`config.mk`:
```
export PLATFORM = asap7
export DESIGN_NAME = io_bus_arbiter
export DESIGN_NICKNAME = d
export VERILOG_FILES = /design/src/rtl/io_arb_pkg.sv /design/src/rtl/io_rr_pick.sv /design/src/rtl/io_bus_arbiter.sv
export SDC_FILE = /design/constraint.sdc
export NUM_CORES = 1
export LEC_CHECK = 0
export BUFFER_PORTS_ARGS = -buffer_cell BUFx2_ASAP7_75t_R
export CAP_MARGIN = 40
export CORE_ASPECT_RATIO = 0.7
export CORE_MARGIN = 1.5
export CORE_UTILIZATION = 54
export CORNER = TC
export CTS_BUF_LIST = BUFx8_ASAP7_75t_R
export CTS_CLUSTER_DIAMETER = 20
export DETAILED_ROUTE_END_ITERATION = 8
export HOLD_SLACK_MARGIN = 15.0
export PLACE_DENSITY = 0.89
export SLEW_MARGIN = 10
export SYNTH_ARGS = -nofsm -noshare
export SYNTH_HDL_FRONTEND = slang
export SYNTH_SLANG_ARGS = --single-unit
```
`constraint.sdc`:
```
# times in ps, capacitances in fF
create_clock -name clk -period 650 [get_ports clk]
set_input_delay 65 -clock clk [delete_from_list [all_inputs] [get_ports clk]]
set_output_delay 65 -clock clk [all_outputs]
set_load 2 [all_outputs]
```
`src/rtl/io_arb_pkg.sv`:
```
// io_arb_pkg: shared types and limits for the IO bus arbiter.
//   arb_state_t  - arbiter FSM states (IDLE, ISSUE, RESP)
//   MAX_MASTERS  - largest requester count the arbiter is built for
package io_arb_pkg;

  localparam int MAX_MASTERS = 8;

  typedef enum logic [1:0] {
    IDLE  = 2'd0,
    ISSUE = 2'd1,
    RESP  = 2'd2
  } arb_state_t;

endpackage

```
`src/rtl/io_rr_pick.sv`:
```
// io_rr_pick: combinational round-robin selector.
// Scans the request vector starting one position above the last grant and
// wrapping around, so the most recently served requester has lowest priority.
//   i_req        [N-1:0]      request vector
//   i_last_grant [IDX_W-1:0]  index granted last time
//   o_valid                   at least one request pending
//   o_winner     [IDX_W-1:0]  selected index (0 when o_valid is low)
module io_rr_pick #(
  parameter int N     = 2,
  parameter int IDX_W = (N > 1) ? $clog2(N) : 1
) (
  input  logic [N-1:0]     i_req,
  input  logic [IDX_W-1:0] i_last_grant,
  output logic             o_valid,
  output logic [IDX_W-1:0] o_winner
);

  logic [IDX_W-1:0] w_idx;

  always_comb begin
    o_valid  = 1'b0;
    o_winner = '0;
    w_idx    = '0;
    // Offset 1 first, offset N (the last grant itself) last.
    for (int i = 1; i <= N; i++) begin
      w_idx = IDX_W'((int'(i_last_grant) + i) % N);
      if (!o_valid && i_req[w_idx]) begin
        o_valid  = 1'b1;
        o_winner = w_idx;
      end
    end
  end

endmodule

```
`src/rtl/io_bus_arbiter.sv`:
```
// io_bus_arbiter: shares the single-cycle IO bus among NUM_MASTERS requesters.
// One bus transaction per grant: IDLE latches the winner's command, ISSUE
// drives the bus strobe for one cycle and captures read data, RESP returns a
// one-cycle one-hot ack with the captured data.
//   clk, reset                      clock, async active-high reset
//   m_req/m_wr/m_rd [NUM_MASTERS]   per-master request and command strobes
//   m_addr/m_wr_data [NUM_MASTERS]  per-master address and write data
//   m_ack [NUM_MASTERS]             one-hot completion pulse
//   m_rd_data                       read data, valid only with m_ack
//   bus_cs/wr/rd/addr/wr_data       registered IO bus outputs
//   bus_rd_data                     IO bus read data (combinational from slot)
//   busy                            high in ISSUE and RESP
module io_bus_arbiter
  import io_arb_pkg::*;
#(
  parameter int NUM_MASTERS = 2,
  parameter int ADDR_W      = 32,
  parameter int DATA_W      = 32
) (
  input  logic                   clk,
  input  logic                   reset,
  input  logic [NUM_MASTERS-1:0] m_req,
  input  logic [NUM_MASTERS-1:0] m_wr,
  input  logic [NUM_MASTERS-1:0] m_rd,
  input  logic [ADDR_W-1:0]      m_addr    [NUM_MASTERS],
  input  logic [DATA_W-1:0]      m_wr_data [NUM_MASTERS],
  output logic [NUM_MASTERS-1:0] m_ack,
  output logic [DATA_W-1:0]      m_rd_data,
  output logic                   bus_cs,
  output logic                   bus_wr,
  output logic                   bus_rd,
  output logic [ADDR_W-1:0]      bus_addr,
  output logic [DATA_W-1:0]      bus_wr_data,
  input  logic [DATA_W-1:0]      bus_rd_data,
  output logic                   busy
);

  localparam int IDX_W = (NUM_MASTERS > 1) ? $clog2(NUM_MASTERS) : 1;

  arb_state_t       r_state;
  arb_state_t       w_next;
  logic [IDX_W-1:0] r_last_grant;
  logic [IDX_W-1:0] r_idx;
  logic [IDX_W-1:0] w_winner;
  logic             w_valid;

  io_rr_pick #(
    .N     (NUM_MASTERS),
    .IDX_W (IDX_W)
  ) u_pick (
    .i_req        (m_req),
    .i_last_grant (r_last_grant),
    .o_valid      (w_valid),
    .o_winner     (w_winner)
  );

  always_ff @(posedge clk or posedge reset) begin
    if (reset) r_state <= IDLE;
    else       r_state <= w_next;
  end

  always_comb begin
    w_next = r_state;
    case (r_state)
      IDLE:    if (w_valid) w_next = ISSUE;
      ISSUE:   w_next = RESP;
      RESP:    w_next = IDLE;
      default: w_next = IDLE;
    endcase
  end

  // The bus output registers double as the command latch; m_rd_data is the
  // read-data register and only ever holds non-zero data during RESP.
  always_ff @(posedge clk or posedge reset) begin
    if (reset) begin
      r_last_grant <= IDX_W'(NUM_MASTERS - 1);
      r_idx        <= '0;
      bus_cs       <= 1'b0;
      bus_wr       <= 1'b0;
      bus_rd       <= 1'b0;
      bus_addr     <= '0;
      bus_wr_data  <= '0;
      m_ack        <= '0;
      m_rd_data    <= '0;
    end else begin
      case (r_state)
        IDLE: begin
          if (w_valid) begin
            r_idx       <= w_winner;
            bus_cs      <= 1'b1;
            bus_wr      <= m_wr[w_winner];
            // wr and rd together is a write; never strobe both.
            bus_rd      <= m_rd[w_winner] & ~m_wr[w_winner];
            bus_addr    <= m_addr[w_winner];
            bus_wr_data <= m_wr_data[w_winner];
          end
        end
        ISSUE: begin
          bus_cs    <= 1'b0;
          bus_wr    <= 1'b0;
          bus_rd    <= 1'b0;
          m_ack     <= NUM_MASTERS'(1) << r_idx;
          m_rd_data <= bus_rd ? bus_rd_data : '0;
        end
        RESP: begin
          m_ack        <= '0;
          m_rd_data    <= '0;
          r_last_grant <= r_idx;
          bus_addr     <= '0;
          bus_wr_data  <= '0;
        end
        default: ;
      endcase
    end
  end

  assign busy = (r_state != IDLE);

endmodule

```
Word level (Yosys, flattened, before mapping). Cells that the tools add are included.

Magnitude comparators: 4. $add $sub $neg: 2. Mux-type cells: 33. Bitwise operators: 3. Multipliers: 0. Eq/ne operators: 3. Div/mod/pow operators: 0. Reductions and logical operators: 10. Shift-type cells: 1.

Operators by type and width (count): $mux W32 (9); $pmux W32 S2 (3); $mux W1 (15); $pmux W2 S2 (2); $reduce_bool A2 Y1 (4); $lt A1 B2 Y1 const B (3); $pmux W1 S2 (3); $reduce_and A2 Y1 (3); $add A1 B1 Y1 const B (2); $eq A2 B1 Y1 const B (1); $eq A2 B2 Y1 const B (1); $ge A2 B2 Y1 const B (1); $logic_not A2 Y1 (1); $mux W2 (1); $ne A2 B1 Y1 const B (1); $not A1 Y2 (1); $shl A1 B1 Y2 const A (1); $and A1 B1 Y1 (1); $logic_and A1 B1 Y1 (1); $logic_not A1 Y1 (1); $not A1 Y1 (1).

Input bits: 168. Memories: 0. Register bits: 105. Latch bits: 0. Logic and storage cells: 66. Output and inout port bits: 102. Bits in read-only memories: 0. Memory bits (writable): 0.

Longest topological paths before layout. Gate-level depths: netlist of the first run.

Depth in word-level cells: 13. Depth in mapped cells: 6. Depth with buffers taken out: 4.

Hierarchy. From an unflattened synthesis of the first run, not the netlist that was laid out.

Cells, all modules: 506. Area, all modules: 78.426 um2.

Modules (own cells, without submodules): io_bus_arbiter (sequential area each 39.803 um2, instances 1, cells each 503, area each 78.163 um2); io_rr_pick (sequential area each 0.000 um2, instances 1, cells each 3, area each 0.262 um2).

Least setup slack after synthesis of the first run. No wires, ideal clock.

Path type: register -> register. From: register r_last_grant. To: register bus_wr_data[17]. Setup slack: 434.2 ps. Clock period less this slack: 215.8 ps. Required time: 641.6 ps. Setup time: 8.4 ps. Arrival time: 207.3 ps. Cell stages (with the launch flop): 6. Path buffers: 2. Path through: DFFASRHQNx1 -> BUFx6f -> BUFx2 -> OA211x2 -> AO21x1 -> AO22x2.

Longest elaborated chain between the ends: 13. Elaborated cells on any way between the ends: 20. Those cells by class: add/sub (2); eq/ne (1); mux (13); bitwise (1); reduce/logical (3).

Ends and longest elaborated chain: from (decl) (RTL line io_bus_arbiter.sv:42) `logic [IDX_W-1:0] r_last_grant;`; from (signal assigned) (RTL line io_bus_arbiter.sv:76) `r_last_grant <= IDX_W'(NUM_MASTERS - 1);`; from (signal assigned) (RTL line io_bus_arbiter.sv:108) `r_last_grant <= r_idx;`; $add A1 B1 Y1 (RTL line io_rr_pick.sv:26) `w_idx = IDX_W'((int'(i_last_grant) + i) % N);`; $mux W1 (implied by the code) (2 in a row) (RTL line io_rr_pick.sv:27) `if (!o_valid && i_req[w_idx]) begin`; $mux W1 (RTL line io_rr_pick.sv:27); $logic_not A1 Y1 (RTL line io_rr_pick.sv:27); $logic_and A1 B1 Y1 (RTL line io_rr_pick.sv:27); $mux W1 (RTL line io_rr_pick.sv:27); $not A1 Y2 (implied by the code) (RTL line io_bus_arbiter.sv:95) `bus_wr_data <= m_wr_data[w_winner];`; $mux W32 (implied by the code) (3 in a row) (RTL line io_bus_arbiter.sv:95); $mux W32 (RTL line io_bus_arbiter.sv:88) `if (w_valid) begin`; $pmux W32 S2 (RTL line io_bus_arbiter.sv:86) `case (r_state)`; to (signal assigned) (RTL line io_bus_arbiter.sv:95); to (decl) (RTL line io_bus_arbiter.sv:33) `output logic [DATA_W-1:0] bus_wr_data,`.

Several ways; a longest one is shown, not always the timed one. The select of a mux whose other input is x is not followed. A chain may end at the register's enable or synchronous reset.

Worst setup path in the final report of the first run.
From: register bus_rd. To: output bus_rd.

RTL lines: from (decl) (RTL line io_bus_arbiter.sv:31) `output logic bus_rd,`; from (signal assigned) (RTL line io_bus_arbiter.sv:93) `bus_rd <= m_rd[w_winner] & ~m_wr[w_winner];`.

No word-level cell between the ends.

==> metrics.log, run 1 <==
[metrics] Area after DPL: 101 um^2
[metrics] type of the setup path with the least slack: register to output pin
[metrics] Root Driver: BUFx8
[metrics] critical path capture point type: output pin
[metrics] number of global-route vias before repair: 5994
[metrics] die footprint: 230 um^2
[metrics] area fraction in compound gates after synthesis: around a third
[metrics] sequential-to-total area share from yosys stat: 50.2%
[metrics] count of input and output buffers: roughly 270
[metrics] core area: 144 um^2
[metrics] count of nets after finishing: 1024
[metrics] crit path time final: approximately 330 ps
[metrics] first-pass GRT wire length: about 3200 um
[metrics] clock slew at the register clock pins of the worst setup and hold paths: 20 ps
[metrics] drt wl/cell: 2.29 um
[metrics] gate count of the mapped netlist: 520
[metrics] status: finished clean
[metrics] placed wire-length estimate: 1570 um
[metrics] area delta synth->final: 30.2%
[metrics] summed instance area of the synthesized netlist: 79.2 um^2
[metrics] leakage power of the design: 69.3 nW
[metrics] # hold bufs at CTS: 0
[metrics] logic depth of the worst register-to-register path: 3
[metrics] number of cells in the finished layout apart from fillers: slightly above 900
[metrics] FILL cells: between 700 and 800
[metrics] Reg power frac: 34.7%
[metrics] number of synthesized register bits: roughly 110
[metrics] tightest hold margin: between 20 and 25 ps
[metrics] effective utilization at floorplan: 55.0%
[metrics] Die Span X: 17.5 um
[metrics] total placed cells including tap cells: 919
[metrics] number of nets with antenna violations after routing: 0
[metrics] clock tree from TritonCTS: done
[metrics] fraction of power spent switching nets: 39.1%
[metrics] Remaining DRCs: 0
[metrics] max-capacitance violation count: 0
[metrics] pin count of the biggest net entering global routing: 71
[metrics] Max FO, Critical Path: 34
[metrics] fraction of layout cells with a size suffix above 1: between 40% and 50%
[metrics] Clk pwr share: 15.4%
[metrics] unrepaired setup endpoints after global routing: false
[metrics] largest family of logic cells by synthesized area: compound AO/OA/AOI/OAI gates
[metrics] total power density per cell area: 8080 nW/um^2
[metrics] via total after detailed routing: 6801
[metrics] Worst VDD drop: 3.12 mV
[metrics] Final Wtd Congestion: 0.560
[metrics] Highest Clock Rate: 3040 MHz
[metrics] cell-internal power: 0.507 mW
[metrics] Setup Viol. Count Final: 0
[metrics] Setup Skew: about 3.5 ps
[metrics] CTS-repair resized insts: 0
[metrics] syn_area_per_cell: roughly 0.15 um^2
[metrics] Tightest Hold Check Type: input port to async pin
[metrics] DRC marker count from the first detailed-route iteration: around 210
[metrics] total congestion overflow after global routing: 0
[metrics] Vias per Instance: around 7.3
[metrics] Tot GR Track Use: approximately 11%
[metrics] startpoint class of the critical path: register
[metrics] worst setup timing slack at the placement stage: roughly 310 ps
[metrics] final sum of negative setup slack: 0 ps
[metrics] core utilization of the finished layout: 71.6%
[metrics] Worst Max-Slew Pin Slew: 286 ps
[metrics] number of distinct library cells after synthesis: 27
[metrics] number of H-tree levels: 3
[metrics] xor/xnor cell area share of the yosys netlist: 0.202%
[metrics] data required time at the worst endpoint: 585 ps
[metrics] Ys Warns: 1
[metrics] summed area of non-filler cells in the final layout: 103 um^2
[metrics] CTS buffer count: 9
[metrics] Detailed Routing Iterations Pass 1: 4
[metrics] number of top-level pins: 270
[metrics] y dimension of the die: 13.1 um
[metrics] Comb power frac: 49.9%
[metrics] Final Hold Vio Count: 0
[metrics] clock tree buffer depth: 2
[metrics] CTS sink cnt: 105
[metrics] arrival time reported for the critical path endpoint: about 260 ps
[metrics] worst setup slack after layout: 321 ps
[metrics] final cycle utilization of the critical path: 50.6%
[metrics] final total power: 0.834 mW
[metrics] simple-gate area share of the yosys netlist: around 1.9%
[metrics] net load switching power: approximately 0.33 mW
[metrics] clock latency at the later pin of the worst-skew pair: 56 ps
[metrics] Placement Rows: 37
[metrics] Max transition margin: about a tenth
[metrics] final slew viol count: 0
[metrics] Adder-Cell Fraction of Synth Area: 0%
[metrics] total wire length after detailed routing: 2140 um
[metrics] # Post-CTS Setup Buffers: 0
[metrics] number of diodes: 0
[synthesized netlist by cell type]
master	number	area, um^2
AND2x2	1	0.0875
AND3x1	1	0.0875
AND4x1	2	0.204
AO21x1	68	5.95
AO22x1	17	2.23
AO22x2	49	7.14
AO32x1	33	3.85
BUFx12f	5	1.31
BUFx2	25	1.82
BUFx3	12	1.05
BUFx4f	4	0.467
BUFx6f	7	1.02
DFFASRHQNx1	105	39.8
INVx1	106	4.64
INVx2	2	0.117
INVx4	1	0.0875
NAND2x1	2	0.175
NAND2x2	1	0.146
NOR2x1	4	0.350
NOR2x2	2	0.292
OA211x2	65	7.58
OA21x2	3	0.306
OAI21x1	1	0.117
OR2x2	1	0.0875
OR3x1	1	0.0875
TIEHIx1	1	0.0437
XNOR2x2	1	0.160
[area by class of cell]
class,instances,area [um^2],area share (%)
Clock inverter,5,0.656,0.636
Tap cell,74,2.16,2.09
Tie cell,105,4.59,4.45
Multi-Input combinational cell,252,28.9,28.0
Clock buffer,11,1.92,1.87
Inverter,109,4.87,4.72
Sequential cell,105,39.8,38.6
Timing Repair Buffer,274,20.3,19.7
[cell usage in the layout, fill, tap and decap left out, types with 2 or more instances in the layout]
master	synthesis	routed
AO32x1	33	33
NOR2x1	4	4
INVx1	106	105
INVx3	0	2
INVx4	1	2
DFFASRHQNx1	105	105
OA21x2	3	3
AND4x1	2	2
AO22x2	49	49
TIEHIx1	1	105
BUFx3	12	4
NAND2x1	2	2
BUFx2	25	269
AO22x1	17	17
NOR2x2	2	2
INVx2	2	3
BUFx8	0	11
OA211x2	65	65
AO21x1	68	67
[per-layer routing]
metal  vias up  GRT usage [%]  routed length, um
M1        2406              -                  -
M2        3508           24.9                681
M3         721           18.3                883
M4         166           6.52                408
M5           0           5.33                163
M6           0              0                  0
M7           -              0                  0
[sequential cells by signal (all words and copies together), names as in the netlist]
| register | count |
|---|---|
| m_ack | 2 |
| r_last_grant | 1 |
| r_state | 2 |
| bus_cs | 1 |
| m_rd_data | 32 |
| bus_rd | 1 |
| bus_wr | 1 |
| bus_addr | 32 |
| r_idx | 1 |
| bus_wr_data | 32 |
[cell families (layout without fill, tap and decap cells)]
| family | Yosys count | after routing |
|---|---|---|
| other | 1 | 105 |
| AO/OA/AOI/OAI | 236 | 236 |
| XOR/XNOR | 1 | 1 |
| flip-flops | 105 | 105 |
| AND/OR/NAND/NOR | 15 | 15 |
| buffers and inverters | 162 | 399 |
[power groups by stage]
stage                     combinational, mW  sequential [mW]  clock [mW]
after floorplan                       0.327            0.288           0
after global placement                0.412            0.292           0
after detailed placement              0.415            0.294           0
after CTS                             0.416            0.290       0.130
after global routing                  0.437            0.292       0.136
final                                 0.416            0.289       0.128
[worst paths after layout]
check,slack [ps],end,from
min reg2reg,67,m_rd_data[9],m_rd_data[9]
min,21,m_rd_data[6],reset
max in group asynchronous,465,bus_addr[28],reset
max reg2reg,330,bus_addr[25],r_state[0]
min in group clk,31,m_rd_data[14],bus_rd_data[14]
max,321,bus_rd,bus_rd
[critical path, cell delays in order (launching register included)]
cell and delay, ps:
DFFASRHQNx1 57, INVx1 94, BUFx2 50
(Power assumes the default switching activity.)
==> run 2, diff against run 1 <==
--- a/config.mk
+++ b/config.mk
@@ -5,17 +5,18 @@
 export SDC_FILE = /design/constraint.sdc
 export NUM_CORES = 1
 export LEC_CHECK = 0
+export ABC_AREA = 1
 export BUFFER_PORTS_ARGS = -buffer_cell BUFx2_ASAP7_75t_R
 export CAP_MARGIN = 40
 export CORE_ASPECT_RATIO = 0.7
 export CORE_MARGIN = 1.5
-export CORE_UTILIZATION = 54
+export CORE_UTILIZATION = 46
 export CORNER = TC
 export CTS_BUF_LIST = BUFx8_ASAP7_75t_R
 export CTS_CLUSTER_DIAMETER = 20
 export DETAILED_ROUTE_END_ITERATION = 8
 export HOLD_SLACK_MARGIN = 15.0
-export PLACE_DENSITY = 0.89
+export PLACE_DENSITY = 0.8
 export SLEW_MARGIN = 10
 export SYNTH_ARGS = -nofsm -noshare
 export SYNTH_HDL_FRONTEND = slang
==> constraint.sdc (replaced) <==
# times in ps, capacitances in fF
create_clock -name clk -period 290 [get_ports clk]
set_input_delay 29 -clock clk [delete_from_list [all_inputs] [get_ports clk]]
set_output_delay 29 -clock clk [all_outputs]
set_load 2 [all_outputs]
==> metrics.log, run 2 <==
[metrics] area delta synth->final: 64.1%
[metrics] Tot GR Track Use: 10.8%
[metrics] Placement Rows: 40
[metrics] sequential-to-total area share from yosys stat: 49.0%
[metrics] total congestion overflow after global routing: 0
[metrics] Hold Path Depth: 4
[metrics] number of global-route vias before repair: 7164
[metrics] number of H-tree levels: 3
[metrics] critical path capture point type: register
[metrics] number of synthesized register bits: ~110
[metrics] Worst VDD drop: 8.79 mV
[metrics] final sum of negative setup slack: 0 ps
[metrics] startpoint class of the critical path: register
[metrics] drt wl/cell: 1.97 um
[metrics] Tightest Hold Check Type: input port to register
[metrics] number of top-level pins: between 200 and 300
[metrics] core utilization of the finished layout: 78.0%
[metrics] fraction of layout cells with a size suffix above 1: 50.2%
[metrics] total power density per cell area: around 18000 nW/um^2
[metrics] Detailed Routing Iterations Pass 1: 4
[metrics] type of the setup path with the least slack: register to register
[metrics] first-pass GRT wire length: 3710 um
[metrics] Final Hold Vio Count: 0
[metrics] predominant post-synthesis flop cell: DFFASRHQNx1
[metrics] status: finished clean
[metrics] number of diodes: 0
[metrics] pin count of the biggest net entering global routing: 44
[metrics] final cycle utilization of the critical path: a little over nine tenths
[metrics] core area: 171 um^2
[metrics] max-capacitance violation count: 0
[metrics] DRC marker count from the first detailed-route iteration: 175
[metrics] CTS-repair resized insts: 0
[metrics] number of distinct library cells after synthesis: 17
[metrics] share of the synthesized area in the top cell type: 49.0%
[metrics] M3 wire length: between 1000 and 1500 um
[metrics] Vias per Instance: 6.06
[metrics] worst setup timing slack at the placement stage: 36.9 ps
[metrics] count of input and output buffers: roughly 270
[metrics] CTS buffer count: 9
[metrics] Largest regs: bus_addr (32), bus_wr_data (32), m_rd_data (32)
[metrics] Max FO, Critical Path: 43
[metrics] FILL cells: 701
[metrics] Remaining DRCs: 0
[metrics] Highest Clock Rate: between 3000 and 4000 MHz
[metrics] logic depth of the worst register-to-register path: 6
[metrics] synth cell count leaders: OAI21x1 (134), INVx1 (111), DFFASRHQNx1 (105)
[metrics] summed instance area of the synthesized netlist: 81.3 um^2
[metrics] via total after detailed routing: 8181
[metrics] CTS sink cnt: 105
[metrics] biggest area contributors in the synthesized netlist: DFFASRHQNx1 (49%), OAI21x1 (19%), NAND2x1 (7.4%)
[metrics] count of nets after finishing: 1432
[metrics] R2R Path Start: r_state[0]
[metrics] Setup Viol. Count Final: 0
[metrics] Worst Max-Slew Pin Slew: 126 ps
[metrics] fraction of registers with async set/reset: 100%
[metrics] effective utilization at floorplan: a little under half
[metrics] total wire length after detailed routing: 2660 um
[metrics] Root Driver: BUFx8
[metrics] Ys Warns: 1
[metrics] M2 layer wirelength in the final routing: 816 um
[metrics] unrepaired setup endpoints after global routing: false
[metrics] launch instance of the worst min-delay path: bus_rd_data[6]
[metrics] most frequent cells in the layout: BUFx2 (598), OAI21x1 (134), INVx1 (110)
[metrics] clock tree from TritonCTS: done
[metrics] amount of wire on M4 after detailed routing: 358 um
[metrics] worst setup slack after layout: roughly 13 ps
[metrics] y dimension of the die: roughly 14 um
[metrics] Max transition margin: slightly above 60%
[metrics] # Post-CTS Setup Buffers: 0
[metrics] arrival time reported for the critical path endpoint: approximately 330 ps
[metrics] most frequent standard cell in the layout excluding fill and tap cells: BUFx2
[metrics] Area after DPL: 107 um^2
[metrics] cell type contributing the most total cell area after synthesis: DFFASRHQNx1
[metrics] clock slew at the register clock pins of the worst setup and hold paths: 21 ps
[metrics] die footprint: about 270 um^2
[metrics] leakage power of the design: 93.9 nW
[metrics] crit path time final: about 280 ps
[metrics] clock tree buffer depth: 2
[metrics] final slew viol count: 0
[metrics] data required time at the worst endpoint: between 300 and 400 ps
[metrics] number of nets with antenna violations after routing: 0
[metrics] Hold EP: m_rd_data[6]
[metrics] placed wire-length estimate: 1680 um
[metrics] library cell with the highest instance count after synthesis: OAI21x1
[metrics] Setup Skew: between 3 and 4 ps
[metrics] capture point of the worst reg-to-reg path: bus_addr[20]
[metrics] Die Span X: roughly 19 um
[metrics] Final Wtd Congestion: 0.554
[metrics] syn_area_per_cell: 0.142 um^2
[metrics] slack of the worst reg-to-reg path: 13 ps
[metrics] summed area of non-filler cells in the final layout: 133 um^2
[metrics] clock latency at the later pin of the worst-skew pair: about 56 ps
[metrics] gate count of the mapped netlist: 571
==> run 2: where the power goes <==
part           total [mW]  internal, mW  leakage [nW]  switching [mW]
clock network       0.292         0.131          3.15           0.161
logic                1.36         0.577          73.9           0.781
registers           0.688         0.627          16.8          0.0609
==> run 2: worst max-delay path by stage <==
stage                     cells past startpoint        from  slack (ps)               to
final                                         6  r_state[0]          13     bus_addr[20]
after global routing                          6  r_state[0]          10   bus_wr_data[2]
after CTS                                     6  r_state[0]          23  bus_wr_data[10]
after detailed placement                      5  r_state[0]          37   bus_wr_data[6]
after global placement                        5  r_state[0]          44   bus_wr_data[0]
after floorplan                               1       reset          60     r_last_grant
==> run 2: layout make-up <==
class	count	area (um^2)	area share (%)
clock buffer	10	1.75	1.31
inverter	113	5.03	3.77
timing repair buffer	612	45.5	34.1
multi-input combinational	318	33.5	25.1
tap	80	2.33	1.75
clock inverter	6	0.831	0.623
sequential	105	39.8	29.8
tie	105	4.59	3.44
==> run 2: cells by family after synthesis <==
| logic type | after synthesis | synth area share [%] |
|---|---|---|
| other cells | 1 | 0.0538 |
| compound gates | 174 | 25.3 |
| flops | 105 | 49.0 |
| buf+inv | 147 | 9.76 |
| simple gates | 144 | 15.9 |
==> run 2: timing repair <==
action	CTS	global route
setup endpoints to repair	0	0
endpoints found under the hold margin	133	100
hold buffers	205	124
==> run 2: metrics by stage <==
stage | instances | hold slack (ps) | total power, mW
global placement | 1004 | 52.1 | 1.81
detailed placement | 1004 | 52.5 | 1.82
global route | 1349 | 21.8 | 2.43
CTS | 1225 | -8.47 | 2.25
floorplan | 675 | 35.7 | 1.51
finish | 1349 | 23.9 | 2.34
==> run 2: layer usage <==
layer / vias to the layer above / track usage, %
M1: 3058 / -
M2: 4256 / 23.0
M3: 681 / 20.3
M4: 180 / 5.13
M5: 4 / 5.17
M6: 2 / 0
M7: - / 0
==> run 2: critical path: stages (launching register included) <==
cell,delay [ps]
DFFASRHQNx1,85
INVx2,21
AO21x2,31
BUFx6f,34
NAND2x1,37
OAI21x1,16
BUFx2,21
==> run 3, diff against run 2 <==
--- a/config.mk
+++ b/config.mk
@@ -16,7 +16,7 @@
 export CTS_CLUSTER_DIAMETER = 20
 export DETAILED_ROUTE_END_ITERATION = 8
 export HOLD_SLACK_MARGIN = 15.0
-export PLACE_DENSITY = 0.8
+export PLACE_DENSITY_LB_ADDON = 0.08
 export SLEW_MARGIN = 10
 export SYNTH_ARGS = -nofsm -noshare
 export SYNTH_HDL_FRONTEND = slang
==> metrics.log, run 3 (synthesized netlist as in run 2, its figures left out) <==
[metrics] Setup Viol. Count Final: 36
[metrics] Hold EP: bus_addr[15]
[metrics] final slew viol count: 0
[metrics] total wire length after detailed routing: 2550 um
[metrics] startpoint class of the critical path: register
[metrics] clock tree buffer depth: 2
[metrics] tightest hold margin: about 16 ps
[metrics] Max transition margin: between 30% and 40%
[metrics] M3 wire length: 1210 um
[metrics] count of input and output buffers: around 270
[metrics] most frequent CP cell: OAI21x1
[metrics] area delta synth->final: 63.2%
[metrics] max-capacitance violation count: 0
[metrics] Tightest Hold Check Type: input port to register
[metrics] Tot GR Track Use: a little over a tenth
[metrics] first-pass GRT wire length: 3660 um
[metrics] failing checks: setup timing
[metrics] Hold Path Depth: 4
[metrics] number of H-tree levels: 3
[metrics] number of global-route vias before repair: 7297
[metrics] clock tree from TritonCTS: done
[metrics] number of nets with antenna violations after routing: 0
[metrics] Max FO, Critical Path: 70
[metrics] core utilization of the finished layout: 77.6%
[metrics] total congestion overflow after global routing: 0
[metrics] amount of wire on M4 after detailed routing: 338 um
[metrics] final cycle utilization of the critical path: 108%
[metrics] via total after detailed routing: 8123
[metrics] type of the setup path with the least slack: register to register
[metrics] most frequent standard cell in the layout excluding fill and tap cells: BUFx2
[metrics] R2R Path Start: r_last_grant
[metrics] pin count of the biggest net entering global routing: roughly 70
[metrics] number of diodes: 0
[metrics] number of top-level pins: 270
[metrics] Setup Skew: 3.38 ps
[metrics] slack of the worst reg-to-reg path: -24 ps
[metrics] DRC marker count from the first detailed-route iteration: 120
[metrics] effective utilization at floorplan: 47.6%
[metrics] status: finished with violations
[metrics] data required time at the worst endpoint: approximately 330 ps
[metrics] Root Driver: BUFx8
[metrics] launch instance of the worst min-delay path: m_addr[47]
[metrics] core area: 171 um^2
[metrics] slowest cell on the critical path: DFFASRHQNx1
[metrics] Largest stage delay, worst path: 71 ps
[metrics] y dimension of the die: ~14 um
[metrics] Largest regs: bus_addr (32), bus_wr_data (32), m_rd_data (32)
[metrics] fraction of layout cells with a size suffix above 1: approximately 50%
[metrics] crit path time final: approximately 310 ps
[metrics] Placement Rows: 40
[metrics] total power density per cell area: 17400 nW/um^2
[metrics] Worst Max-Slew Pin Slew: approximately 220 ps
[metrics] CTS buffer count: 9
[metrics] Vias per Instance: 6.03
[metrics] count of nets after finishing: 1429
[metrics] Die Span X: 18.9 um
[metrics] arrival time reported for the critical path endpoint: 353 ps
[metrics] Final Hold Vio Count: 0
[metrics] most frequent cells in the layout: BUFx2 (596), OAI21x1 (134), INVx1 (112)
[metrics] capture point of the worst reg-to-reg path: bus_rd
[metrics] clock slew at the register clock pins of the worst setup and hold paths: 20 ps
[metrics] # Post-CTS Setup Buffers: 0
[metrics] drt wl/cell: around 1.9 um
[metrics] Detailed Routing Iterations Pass 1: 4
[metrics] Worst VDD drop: ~7.5 mV
[metrics] Remaining DRCs: 0
[metrics] Final Wtd Congestion: 0.553
[metrics] Highest Clock Rate: 3190 MHz
[metrics] worst setup slack after layout: -23.8 ps
[metrics] die footprint: 267 um^2
[metrics] leakage power of the design: 93.1 nW
[metrics] M2 layer wirelength in the final routing: 832 um
[metrics] clock latency at the later pin of the worst-skew pair: 56 ps
[metrics] CTS sink cnt: 105
[metrics] chain of cells forming the critical path: OAI21x1 > BUFx12f > NAND2x1 > OAI21x1 > OAI21x1 > BUFx2
[metrics] critical path capture point type: register
[metrics] logic depth of the worst register-to-register path: 6
[metrics] placed wire-length estimate: 1680 um
[run 3: timing repair]
item,CTS,global route
resized for setup,0,1
hold endpoints to repair,139,107
setup endpoints to repair,0,1
hold buffers,205,122
[run 3: final cells by class]
cell class / count / area [um^2]
Timing Repair Buffer: 609 / 45.2
Sequential cell: 105 / 39.8
Fill cell: 804 / 38.3
Multi-Input combinational cell: 318 / 33.5
Inverter: 113 / 5.03
Tie cell: 105 / 4.59
Tap cell: 80 / 2.33
Clock buffer: 10 / 1.75
Clock inverter: 6 / 0.423
[run 3: report_power, final]
part	switching, mW	internal, mW	total [mW]
sequential	0.0588	0.628	0.687
combinational	0.773	0.578	1.35
clock	0.147	0.125	0.272
[run 3: worst max path at each step]
stage	start	endpoint	depth (start not counted)
2_1_floorplan	reset	r_last_grant	1
3_3_place_gp	r_state[0]	bus_addr[1]	5
3_5_place_dp	r_state[0]	bus_addr[7]	5
4_1_cts	r_state[0]	bus_addr[7]	6
5_1_grt	r_state[0]	bus_addr[7]	6
6_report	r_last_grant	bus_rd	6
[run 3: critical path: cells and delay by family, from the launching register on]
family / cells / cell delay [ps]
AND/OR/NAND/NOR: 1 / 44
flip-flops: 1 / 71
AO/OA/AOI/OAI: 3 / 66
buffers and inverters: 2 / 54
[run 3: through the flow]
step	std cells	power (mW)	TNS [ps]	setup slack, ps	instance area, um^2
after floorplan	675	1.51	0	60.1	85.8
after global placement	1003	1.80	0	44.8	107
after detailed placement	1003	1.81	0	36.7	107
after CTS	1224	2.23	0	23.4	124
after global routing	1346	2.40	-48.7	-5.12	133
final	1346	2.31	-478	-23.8	133
[run 3: metal layers]
| metal | track usage, % | vias to the layer above | share of wire [%] |
|---|---|---|---|
| M4 | 4.66 | 170 | 13 |
| M7 | 0 | - | 0 |
| M3 | 19.6 | 707 | 47 |
| M6 | 0 | 0 | 0 |
| M5 | 4.43 | 0 | 6.6 |
| M2 | 23.4 | 4194 | 33 |
| M1 | - | 3052 | - |
